`src/rtl/mux2_arb_pkg.sv`:
```
// mux2_arb_pkg
//   Shared definitions for the two-requester packet-locked round-robin arbiter:
//   the arbitration state type and the mux select encodings.
package mux2_arb_pkg;

    typedef enum logic [1:0] {
        IDLE    = 2'd0,
        GRANT_A = 2'd1,
        GRANT_B = 2'd2
    } arb_state_t;

    localparam logic SEL_A = 1'b0;
    localparam logic SEL_B = 1'b1;

endpackage

```
`src/rtl/mux2_out_slice.sv`:
```
// mux2_out_slice
//   One-deep registered output stage. Holds a single beat and presents it
//   downstream until it is taken.
// Ports:
//   clk, rst    : clock, synchronous active-high reset
//   load        : capture load_data/load_last this cycle
//   load_data   : payload to capture
//   load_last   : end-of-packet flag to capture
//   y_ready     : downstream accepts the held beat
//   y_valid     : a beat is held
//   y_data      : held payload
//   y_last      : held end-of-packet flag
//   space       : the stage can take a new beat this cycle
module mux2_out_slice #(
    parameter int DATA_W = 8
) (
    input  logic              clk,
    input  logic              rst,
    input  logic              load,
    input  logic [DATA_W-1:0] load_data,
    input  logic              load_last,
    input  logic              y_ready,
    output logic              y_valid,
    output logic [DATA_W-1:0] y_data,
    output logic              y_last,
    output logic              space
);

    // Empty, or the held beat leaves this cycle.
    assign space = !y_valid || y_ready;

    always_ff @(posedge clk) begin
        if (rst) begin
            y_valid <= 1'b0;
            y_data  <= '0;
            y_last  <= 1'b0;
        end else if (load) begin
            // A load while draining simply replaces the outgoing beat.
            y_valid <= 1'b1;
            y_data  <= load_data;
            y_last  <= load_last;
        end else if (y_ready) begin
            y_valid <= 1'b0;
        end
    end

endmodule

```
`src/rtl/mux2_rr_arbiter.sv`:
```
// mux2_rr_arbiter
//   Shares one output path between requesters A and B. A grant is held for a
//   whole packet (until the beat with last=1 is accepted); ties in IDLE are
//   broken by a round-robin priority flop that flips to the other side after
//   every packet.
// Ports:
//   clk, rst                    : clock, synchronous active-high reset
//   a_valid/a_data/a_last/a_ready : requester A valid/ready channel
//   b_valid/b_data/b_last/b_ready : requester B valid/ready channel
//   y_valid/y_data/y_last/y_ready : shared output channel (registered)
//   sel                         : 0 = A, 1 = B; meaningful while busy
//   busy                        : a packet grant is held
module mux2_rr_arbiter
    import mux2_arb_pkg::*;
#(
    parameter int DATA_W = 8
) (
    input  logic              clk,
    input  logic              rst,
    input  logic              a_valid,
    input  logic [DATA_W-1:0] a_data,
    input  logic              a_last,
    output logic              a_ready,
    input  logic              b_valid,
    input  logic [DATA_W-1:0] b_data,
    input  logic              b_last,
    output logic              b_ready,
    output logic              y_valid,
    output logic [DATA_W-1:0] y_data,
    output logic              y_last,
    input  logic              y_ready,
    output logic              sel,
    output logic              busy
);

    arb_state_t        state;
    logic              prio;
    logic              space;
    logic              a_take;
    logic              b_take;
    logic              load;
    logic [DATA_W-1:0] mux_data;
    logic              mux_last;

    // Readies depend only on state and the output register, never on valids.
    assign a_ready = (state == GRANT_A) && space;
    assign b_ready = (state == GRANT_B) && space;
    assign a_take  = a_valid && a_ready;
    assign b_take  = b_valid && b_ready;
    assign load    = a_take || b_take;

    always_comb begin
        mux_data = a_data;
        mux_last = a_last;
        if (sel == SEL_B) begin
            mux_data = b_data;
            mux_last = b_last;
        end
    end

    always_ff @(posedge clk) begin
        if (rst) begin
            state <= IDLE;
            prio  <= SEL_A;
            sel   <= SEL_A;
            busy  <= 1'b0;
        end else begin
            unique case (state)
                IDLE: begin
                    if (a_valid && (!b_valid || prio == SEL_A)) begin
                        state <= GRANT_A;
                        sel   <= SEL_A;
                        busy  <= 1'b1;
                    end else if (b_valid) begin
                        state <= GRANT_B;
                        sel   <= SEL_B;
                        busy  <= 1'b1;
                    end
                end
                GRANT_A: begin
                    if (a_take && a_last) begin
                        state <= IDLE;
                        prio  <= SEL_B;
                        sel   <= SEL_A;
                        busy  <= 1'b0;
                    end
                end
                GRANT_B: begin
                    if (b_take && b_last) begin
                        state <= IDLE;
                        prio  <= SEL_A;
                        sel   <= SEL_A;
                        busy  <= 1'b0;
                    end
                end
                default: begin
                    state <= IDLE;
                    sel   <= SEL_A;
                    busy  <= 1'b0;
                end
            endcase
        end
    end

    mux2_out_slice #(
        .DATA_W(DATA_W)
    ) u_out_slice (
        .clk       (clk),
        .rst       (rst),
        .load      (load),
        .load_data (mux_data),
        .load_last (mux_last),
        .y_ready   (y_ready),
        .y_valid   (y_valid),
        .y_data    (y_data),
        .y_last    (y_last),
        .space     (space)
    );

endmodule
```
`config.mk`:
```
export PLATFORM = ihp-sg13g2
export DESIGN_NAME = mux2_rr_arbiter
export DESIGN_NICKNAME = d
export VERILOG_FILES = /design/src/rtl/mux2_arb_pkg.sv /design/src/rtl/mux2_out_slice.sv /design/src/rtl/mux2_rr_arbiter.sv
export SDC_FILE = /design/constraint.sdc
export NUM_CORES = 1
export LEC_CHECK = 0
export ABC_AREA = 1
export BUFFER_PORTS_ARGS = -buffer_cell sg13g2_buf_2
export CAP_MARGIN = 20
export CORE_MARGIN = 24
export CORE_UTILIZATION = 40
export DETAILED_ROUTE_END_ITERATION = 12
export GPL_ROUTABILITY_DRIVEN = 0
export GPL_TIMING_DRIVEN = 0
export PLACE_DENSITY = 0.78
export SKIP_LAST_GASP = 1
export SYNTH_ARGS = -nofsm -noshare
export SYNTH_HDL_FRONTEND = slang
export SYNTH_SLANG_ARGS = --single-unit
```
`constraint.sdc`:
```
create_clock -name clk -period 2 [get_ports clk]
set_input_delay 0.3 -clock clk [delete_from_list [all_inputs] [get_ports clk]]
set_output_delay 0.3 -clock clk [all_outputs]
set_load 0.01 [all_outputs]
```
## After elaboration in Yosys (flattened, before gate mapping)

Cells that the tools add are included.

- Word-level logic and storage cells: 48
- Bits in registers: 15
- Bits in latches: 0
- Bits of input ports: 23
- Memories kept: 0
- Bits in read-only memories: 0
- Bits in writable memories: 0
- Output and inout port bits: 14

- Multiply operators: 0
- Div/mod/pow operators: 0
- Bitwise gates (word level): 1
- Reductions and logical operators: 17
- Equal/unequal tests: 5
- Magnitude comparators: 0
- Mux-type cells: 18
- $add $sub $neg: 0
- Shift operators: 0

Operators with widths:

| operator | count |
|---|---|
| $mux 1 | 9 |
| $mux 2 | 4 |
| $mux 8 | 1 |
| $logic_and 1x1->1 | 7 |
| $pmux 1 s3 | 2 |
| $pmux 2 s3 | 1 |
| $reduce_and 3->1 | 2 |
| $ne 2x1->1 const B | 2 |
| $reduce_bool 2->1 | 2 |
| $logic_or 1x1->1 | 3 |
| $ne 3x3->1 const B | 1 |
| $eq 2x1->1 const B | 1 |
| $eq 2x2->1 const B | 1 |
| $logic_not 1->1 | 2 |
| $logic_not 2->1 | 1 |
| $pmux 1 s2 | 1 |
| $not 1->1 | 1 |

## Longest topological paths before layout

Gate-level depths: netlist of run 1.

- Word-level depth: 7
- Depth in mapped cells: 9
- Gate-level depth less buffers: 9

## By module

A second synthesis of run 1 with hierarchy kept.

- Cell total of the unflattened synthesis: 91
- Area, all modules: 1,582.2 um2

Modules (own cells, without submodules):

| module | instances | cells an instance | sequential area each (um2) | area each (um2) |
|---|---|---|---|---|
| mux2_out_slice | 1 | 44 | 489.9 | 923.5 |
| mux2_rr_arbiter | 1 | 47 | 196.0 | 658.6 |

## Worst setup path before layout of run 1

Ideal clock, no wire load.

- Path type: in2reg
- Start point: input port y_ready
- End point: register u_out_slice.y_data[0]
- Setup time: 0.122 ns
- Data required time: 1.878 ns
- Data arrival time: 0.801 ns
- Slack: 1.077 ns
- Cell stages on the path: 9
- Buffers on the path: 1
- Cell sequence: inv_4 -> nand2_2 -> and2_2 -> nand2_2 -> nand2_2 -> inv_8 -> buf_16 -> a21oi_2 -> nor2_2

- Longest elaborated chain between the ends: 4
- Elaborated cells between the ends (all ways): 6
- Those cells by class: 6 x reduce/logical

RTL lines:

| what | RTL line | RTL |
|---|---|---|
| start, declared | mux2_rr_arbiter.sv:31 | `input logic y_ready,` |
| $logic_or 1x1->1 | mux2_out_slice.sv:30 | `assign space = !y_valid \|\| y_ready;` |
| $logic_and 1x1->1 | mux2_rr_arbiter.sv:46 | `assign a_ready = (state == GRANT_A) && space;` |
| named net a_ready | mux2_rr_arbiter.sv:23 | `output logic a_ready,` |
| $logic_and 1x1->1 | mux2_rr_arbiter.sv:48 | `assign a_take = a_valid && a_ready;` |
| $logic_or 1x1->1 | mux2_rr_arbiter.sv:50 | `assign load = a_take \|\| b_take;` |
| end signal, assigned | mux2_out_slice.sv:40 | `y_data <= load_data;` |
| end, declared | mux2_out_slice.sv:24 | `output logic [DATA_W-1:0] y_data,` |

The timed path passes the listed nets, and every way through them passes these cells.
A chain may end at the register's enable or synchronous reset.

## Final worst setup path of run 1

- Start point: register sel
- End point: register u_out_slice.y_data[6]

- Longest elaborated chain between the ends: 1

RTL lines:

| what | RTL line | RTL |
|---|---|---|
| start, declared | mux2_rr_arbiter.sv:32 | `output logic sel,` |
| start signal, assigned | mux2_rr_arbiter.sv:65 | `sel <= SEL_A;` |
| start signal, assigned | mux2_rr_arbiter.sv:72 | `sel <= SEL_A;` |
| start signal, assigned | mux2_rr_arbiter.sv:76 | `sel <= SEL_B;` |
| $mux 8 | mux2_rr_arbiter.sv:55 | `if (sel == SEL_B) begin` |

No other way between the ends.

==> impl_metrics.tcl, run 1 <==
set metrics [dict create \
    first_global_vias 824 \
    ys_seq_area_frac 0.433 \
    row_count 15 \
    drtPass1Iterations 4 \
    final_core_util 0.580 \
    crit_fanout 8 \
    required_ns 2.06 \
    holdBufCountCts 0 \
    area_growth_pct 30.6 \
    ctsRootBufferMaster "buf_2" \
    startpoint_type "flop" \
    setup_ws_ns 0.542 \
    path_buf_inv 4 \
    fin_setup_tns_ns 0 \
    grt-ovfl-total 0 \
    wl_metal2_um 2440 \
    synth_area_leaders "dfrbpq_1 (43%), a21oi_1 (8.6%), nor2_2 (7.6%)" \
    path_clk_slew_ns 0.08 \
    synth_compound_area_frac 0.159 \
    end_kind "flop" \
    fin_worst_skew_ns 0.00267 \
    cts_sinks 14 \
    internal_power_uw 556 \
    max_slew.worst_pin.slew_ns 0.265 \
    initial_utilization 0.444 \
    max_freq_mhz 686 \
    clockBufferDepth 2 \
    nets 185 \
    final_cell_mix "buf_2 (39), a21oi_1 (15), dfrbpq_1 (14), tiehi (14)" \
    post_cts_resized 0 \
    p_per_area_mw_per_mm2 364 \
    ir_drop_mv 3.08 \
    worstSetupStartpoint "sel" \
    drtIter0Drc 32 \
    period_share 0.729 \
    numCtsBuffers 3 \
    clkLatencyLatePin_ns 0.17 \
    post-cts-setup-buffers 0 \
    path_cells "nor2_2 > and2_2 > nand2_2 > nand2_2 > inv_8 > buf_1 > buf_16 > buf_1 > a21oi_2 > nor2_2" \
    ys_ff_latch 14 \
    dpl_worst_slack_ns 0.427 \
    postSynthAreaPerCell_um2 15.4 \
    synth_comb_area_leader "simple AND/OR/NAND/NOR gates" \
    drive_gt1_frac 0.450 \
    finalCriticalPeriod_ns 1.46 \
    core_mm2 0.00357 \
    vias 799 \
    netSwitchingPower_uw 197 \
    nWellTaps 0 \
    antenna_cells 0 \
    maxSlewHeadroom 0.894 \
    wl_metal4_um 57 \
    synth_cell_type_count 23 \
    ctsHtreeMaxLevel 1 \
    cts_tree "done" \
    synth_area_leader_cell "dfrbpq_1" \
    grt_max_degree 9 \
    track_usage 0.0431 \
    top_layer "Metal4" \
    synthXorXnorAreaFrac 0 \
    drv_fanout 0 \
    synthMuxAreaShare 0 \
    cap_viol_max_count 0 \
    p_sw_frac 0.262 \
    r2r_setup_slack_ns 0.54 \
    cp.arrival_ns 1.52 \
    r2r-end "u_out_slice.y_data[6]" \
    ys_warn_count 1 \
    endpoint "u_out_slice.y_data[6]" \
    crit_slowest_cell "dfrbpq_1" \
    worstSetupPathType "reg -> reg" \
    routedWlPerCell_um 23.7 \
    die_height_um 111 \
    reg2regPathDepth 10 \
    pwr-share-seq 0.579 \
    wl_metal3_um 1290 \
    yosys.area.top_type_share 0.433 \
    hold_viol 0 \
    regToRegStartpoint "sel" \
    syn_inst 103 \
    rsz0062_at_grt "false" \
    antenna_left 0 \
    p_clk_frac 0.115 \
    portBuffers 36 \
    finalWirelength_um 3780 \
    synth_simple_gate_area_frac 0.300 \
    syn-cell-area_mm2 0.00158 \
    antenna_found_initial 0 \
    drc 0 \
    hp-class "in -> reg" \
    die_w_um 111 \
    leakagePower_uw 0.104 \
    cpPeakStageDelay_ns 0.27 \
    path_delay_family "buffers and inverters" \
    worst-path-stages 10 \
    pin_count 37 \
    vias_per_cell 4.99 \
    status "completed" \
    grt_pass1_wl_um 5660 \
    setup_viol 0 \
    dieArea_mm2 0.0123 \
    final_common_cell "buf_2" \
    dpl.hpwl_um 3280 \
    combPwrFrac 0.306 \
    drv_slew 0 \
]
[state kept, by name, summed over array words and instances (netlist names)]
register / flops
prio: 1
u_out_slice.y_data: 8
u_out_slice.y_valid: 1
busy: 1
state: 1
sel: 1
u_out_slice.y_last: 1
[Yosys cell counts, drive strengths merged]
| cell type | number |
|---|---|
| nand4 | 1 |
| a21oi | 23 |
| dfrbpq | 14 |
| nand2b | 2 |
| inv | 10 |
| nand2 | 11 |
| nor2b | 10 |
| buf | 4 |
| and2 | 1 |
| nor2 | 22 |
| tiehi | 1 |
| nand3 | 2 |
| nor3 | 2 |
[per-layer routing]
| metal | global-route usage | vias to the layer above |
|---|---|---|
| Metal3 | 0.0543 | 10 |
| Metal4 | 0 | 0 |
| Metal5 | 0 | - |
| Metal2 | 0.127 | 348 |
| Metal1 | - | 441 |
[power by group through the flow]
stage / logic, uW / clock network, uW / registers [uW]
after global placement: 216 / 0 / 445
after detailed placement: 232 / 0 / 446
after floorplan: 144 / 0 / 450
after CTS: 233 / 90.2 / 437
final: 231 / 86.3 / 437
after global routing: 254 / 101 / 438
[worst min path at each step]
| stage | cells after the start | endpoint | startpoint | slack, ns |
|---|---|---|---|---|
| 6_report | 2 | u_out_slice.y_last | rst | 0.28 |
| 5_1_grt | 2 | u_out_slice.y_last | rst | 0.27 |
| 4_1_cts | 2 | u_out_slice.y_valid | rst | 0.27 |
| 3_5_place_dp | 2 | prio | prio | 0.28 |
| 3_3_place_gp | 2 | prio | prio | 0.28 |
| 2_1_floorplan | 2 | prio | prio | 0.27 |
[worst register-to-register path: stages (launching register included)]
cell and delay (ns):
dfrbpq_1 0.27, nor2_2 0.08, and2_2 0.10, nand2_2 0.03
nand2_2 0.09, inv_8 0.03, buf_1 0.19, buf_16 0.13
buf_1 0.23, a21oi_2 0.12, nor2_2 0.06
[stage by stage]
stage                     std cells  cell area [um^2]  total power (uW)  hold slack (ns)
after floorplan                 116              1680               594            0.266
after global placement          152              2000               661            0.278
after detailed placement        157              2040               677            0.281
after CTS                       160              2070               760            0.268
after global routing            160              2070               793            0.266
final                           160              2070               754            0.282
[area by class of cell]
class	instances	area, um^2
plain buffers	4	83.5
clock buffers	3	27.2
fillers	207	1500
inverters	10	79.8
multi-input cells	74	728
flip-flops and latches	14	686
tie cells	14	102
repair buffers	41	363
[logic make-up after synthesis]
| group | after synthesis |
|---|---|
| buffers and inverters | 14 |
| other | 1 |
| and+or+nand+nor | 51 |
| AOI/OAI and AO/OA | 23 |
| DFF | 14 |
No activity file was read; power rests on OpenSTA's default activity.
==> run 2, diff against run 1 <==
Clock period 2 ns to 1.45 ns, I/O delays scaled along.
==> run 2 against run 1 <==
First-iteration DRC count down 6.3%. Via count down 1.6%. Utilization up 0.051 points. Highest routed layer unchanged. Sequential power up 38%. Register-to-register slack worse by 0.44 ns. Die area unchanged. Fmax up 8.5%. Final area about the same. Clock skew about the same.
==> impl_metrics.tcl, run 2 (same netlist as run 1, synthesis figures left out) <==
set metrics [dict create \
    status "completed" \
    post-cts-setup-buffers 0 \
    combPwrFrac 0.307 \
    fin_area_mm2 0.00207 \
    numCtsBuffers 3 \
    max_freq_mhz 744 \
    grt-ovfl-total 0 \
    maxSlewHeadroom 0.910 \
    pin_count 37 \
    p_clk_frac 0.116 \
    antenna_cells 0 \
    worstSetupPathType "reg -> reg" \
    finalCriticalPeriod_ns 1.34 \
    top_usage_layer "Metal2" \
    clockBufferDepth 2 \
    period_share 0.926 \
    leakagePower_uw 0.103 \
    antenna_found_initial 0 \
    routedWlPerCell_um 23.8 \
    multi_input_comb_area_um2 728 \
    cp.arrival_ns 1.40 \
    initial_utilization 0.444 \
    rsz0062_at_grt "false" \
    first_global_vias 818 \
    drv_fanout 0 \
    setup_viol 0 \
    vias_per_cell 4.91 \
    antenna_left 0 \
    cap_viol_max_count 0 \
    pwr-share-seq 0.577 \
    p_sw_frac 0.264 \
    hold_ws_ns 0.197 \
    nets 185 \
    dpl.hpwl_um 3280 \
    area_growth_pct 30.7 \
    internal_power_uw 768 \
    seq_area_um2 686 \
    final_common_cell "buf_2" \
    final_cell_mix "buf_2 (40), a21oi_1 (15), dfrbpq_1 (14), tiehi (14)" \
    nWellTaps 0 \
    p_per_area_mw_per_mm2 504 \
    hold_viol 0 \
    track_usage 0.0436 \
    end_kind "flop" \
    use_metal4 0 \
    hp-class "in -> reg" \
    row_count 15 \
    crit_fanout 8 \
    drtPass1Iterations 4 \
    core_mm2 0.00357 \
    drtIter0Drc 30 \
    fin_worst_skew_ns 0.00268 \
    netSwitchingPower_uw 275 \
    clkLatencyLatePin_ns 0.18 \
    max_slew.worst_pin.slew_ns 0.227 \
    cts_sinks 14 \
    fillCellCount 210 \
    vias 786 \
    placed_cell_area_mm2 0.00204 \
    metal2_usage 0.129 \
    metal3_usage 0.0543 \
    drc 0 \
    ctsRootBufferMaster "buf_2" \
    required_ns 1.51 \
    portBuffers 36 \
    startpoint_type "flop" \
    die_height_um 111 \
    die_w_um 111 \
    largest_register_ffs 8 \
    grt_pass1_wl_um 5700 \
    regMostFlops "u_out_slice.y_data" \
    wl_metal4_um 48 \
    wl_metal2_um 2480 \
    post_cts_resized 1 \
    path_clk_slew_ns 0.08 \
    wl_metal3_um 1280 \
    finalWirelength_um 3810 \
    drive_gt1_frac 0.456 \
    cts_tree "done" \
    grt_max_degree 9 \
    ctsHtreeMaxLevel 1 \
    holdBufCountCts 0 \
    ir_drop_mv 4.26 \
    dieArea_mm2 0.0123 \
    drv_slew 0 \
]
-- run 2: stage by stage --
stage / total power, uW / TNS, ns / setup slack [ns] / instances / util
floorplan: 820 / 0 / 0.548 / 116 / -
global placement: 912 / 0 / 0.492 / 152 / 0.562
detailed placement: 934 / -0.163 / -0.0401 / 157 / 0.573
CTS: 1050 / 0 / 0.0936 / 160 / 0.581
global route: 1100 / 0 / 0.00694 / 160 / 0.581
finish: 1040 / 0 / 0.107 / 160 / 0.581
-- run 2: layout make-up --
cell class	count	share of cell area
sequential	14	0.331
clock buffer	3	0.0131
buffer	4	0.0403
timing repair buffer	41	0.176
multi-input combinational	74	0.351
tie	14	0.0491
inverter	10	0.0386
-- run 2: critical path, stage by stage (launching register included) --
cell	delay, ns
dfrbpq_1	0.27
nor2_2	0.08
and2_2	0.10
nand2_2	0.03
nand2_2	0.09
inv_8	0.03
buf_1	0.19
buf_16	0.13
buf_2	0.15
a21oi_2	0.10
nor2_2	0.06
-- run 2: power groups by stage --
stage	Sequential, uW	Combinational [uW]	Clock, uW
2_1_floorplan	621	199	0
3_3_place_gp	613	298	0
3_5_place_dp	615	319	0
4_1_cts	602	322	124
5_1_grt	604	352	139
6_report	602	321	121
-- run 2: path summary, 6_finish.rpt --
kind         cells past startpoint               endpoint  slack, ns  from
min                              2     u_out_slice.y_last       0.20   rst
max reg2reg                     10  u_out_slice.y_data[6]       0.11   sel
min reg2reg                      2                   prio       0.30  prio
max                             10  u_out_slice.y_data[6]       0.11   sel
-- run 2: per-layer routing --
metal,vias to the layer above,share of wire
Metal2,336,0.65
Metal4,0,0.013
Metal5,-,0
Metal3,10,0.34
Metal1,440,-
==> run 3, diff against run 2 <==
Settings changed: GPL_TIMING_DRIVEN 0 to default, REMOVE_ABC_BUFFERS from default to 1.
==> run 3 against run 2 <==
Sequential share of layout area up 1.4 points. Utilization shrank 2.4 points. Total power is 5.1% lower.
==> impl_metrics.tcl, run 3 (same netlist as run 1, synthesis figures left out) <==
set metrics [dict create \
    status "completed" \
    cap_viol_max_count 0 \
    hp-class "in -> reg" \
    hold_viol 0 \
    clockBufferDepth 2 \
    grt-ovfl-total 0 \
    nets 181 \
    regMostFlops "u_out_slice.y_data" \
    worstSetupPathType "reg -> reg" \
    drv_slew 0 \
    largest_register_ffs 8 \
    rsz0062_at_grt "false" \
    final_cell_mix "buf_2 (39), a21oi_1 (15), dfrbpq_1 (14), tiehi (14)" \
    portBuffers 36 \
    cts_sinks 14 \
    fin_worst_skew_ns 0.00123 \
    finalWirelength_um 3270 \
    clkLatencyLatePin_ns 0.17 \
    vias_per_cell 4.79 \
    seq_area_um2 686 \
    path_cells "nand2_2 > nor2_2 > nand2_1 > nand2_2 > inv_8 > buf_1 > nor2_1 > a21oi_2 > nor2_2" \
    initial_utilization 0.444 \
    dieArea_mm2 0.0123 \
    grt_pass1_wl_um 5110 \
    ctsRootBufferMaster "buf_2" \
    ir_drop_mv 3.89 \
    period_share 0.785 \
    die_height_um 111 \
    holdBufCountCts 0 \
    drc 0 \
    drive_gt1_frac 0.449 \
    placed_cell_area_mm2 0.00196 \
    row_count 15 \
    die_w_um 111 \
    numCtsBuffers 3 \
    cts_tree "done" \
    nWellTaps 0 \
    grt_max_degree 9 \
    ctsHtreeMaxLevel 1 \
    drtIter0Drc 54 \
    setup_viol 0 \
    max_slew.worst_pin.slew_ns 0.222 \
    end_kind "flop" \
    antenna_cells 0 \
    crit_fanout 8 \
    fin_setup_tns_ns 0 \
    cpPeakStageDelay_ns 0.31 \
    vias 748 \
    p_per_area_mw_per_mm2 499 \
    pin_count 37 \
    fin_area_mm2 0.00198 \
    cp.arrival_ns 1.20 \
    required_ns 1.51 \
    startpoint_type "flop" \
    antenna_left 0 \
    track_usage 0.0386 \
    core_mm2 0.00357 \
    antenna_found_initial 0 \
    post_cts_resized 0 \
    maxSlewHeadroom 0.911 \
    fillCellCount 215 \
    routedWlPerCell_um 21.0 \
    final_common_cell "buf_2" \
    crit_slowest_cell "dfrbpq_1" \
    area_growth_pct 25.3 \
    path_clk_slew_ns 0.07 \
    dpl.hpwl_um 2880 \
    first_global_vias 788 \
    hold_ws_ns 0.211 \
    multi_input_comb_area_um2 728 \
    drtPass1Iterations 4 \
    finalCriticalPeriod_ns 1.14 \
    post-cts-setup-buffers 0 \
    max_freq_mhz 878 \
    drv_fanout 0 \
    leakagePower_uw 0.107 \
]
run 3: worst max-delay path, delay by kind of cell (launching register included):
| kind | cells | cell delay [ns] |
|---|---|---|
| AOI/OAI and AO/OA | 1 | 0.05 |
| buffers and inverters | 2 | 0.19 |
| DFF | 1 | 0.31 |
| and+or+nand+nor | 6 | 0.49 |
run 3: area by class of cell:
cell class	count	share of cell area
multi-input combinational	74	0.367
timing repair buffer	41	0.183
clock buffer	3	0.0137
inverter	10	0.0402
sequential	14	0.346
tie	14	0.0512
run 3: per-layer routing:
layer   wire length, um  up-vias  track usage
Metal1                -      430            -
Metal3             1320        2       0.0548
Metal2             1950      316        0.106
Metal5                0        -            0
Metal4                2        0            0
run 3: report_power, final:
| part | internal, uW | switching, uW |
|---|---|---|
| sequential | 581 | 25.5 |
| combinational | 115 | 153 |
| clock | 41.7 | 73.2 |
run 3: per-stage QoR:
stage	util	power (uW)	std cells	setup WS, ns
5_1_grt	0.557	1050	156	0.163
2_1_floorplan	-	782	112	0.379
3_5_place_dp	0.549	889	153	0.324
3_3_place_gp	0.549	883	153	0.338
4_1_cts	0.557	1000	156	0.297
6_report	0.557	990	156	0.311
run 3: worst paths after layout:
| kind | start | end | slack [ns] | cells after the start |
|---|---|---|---|---|
| worst max register to register | sel | u_out_slice.y_data[2] | 0.31 | 9 |
| worst max-delay path | sel | u_out_slice.y_data[2] | 0.31 | 9 |
| worst min-delay path | rst | state[0] | 0.21 | 2 |
| worst min register to register | prio | prio | 0.30 | 2 |
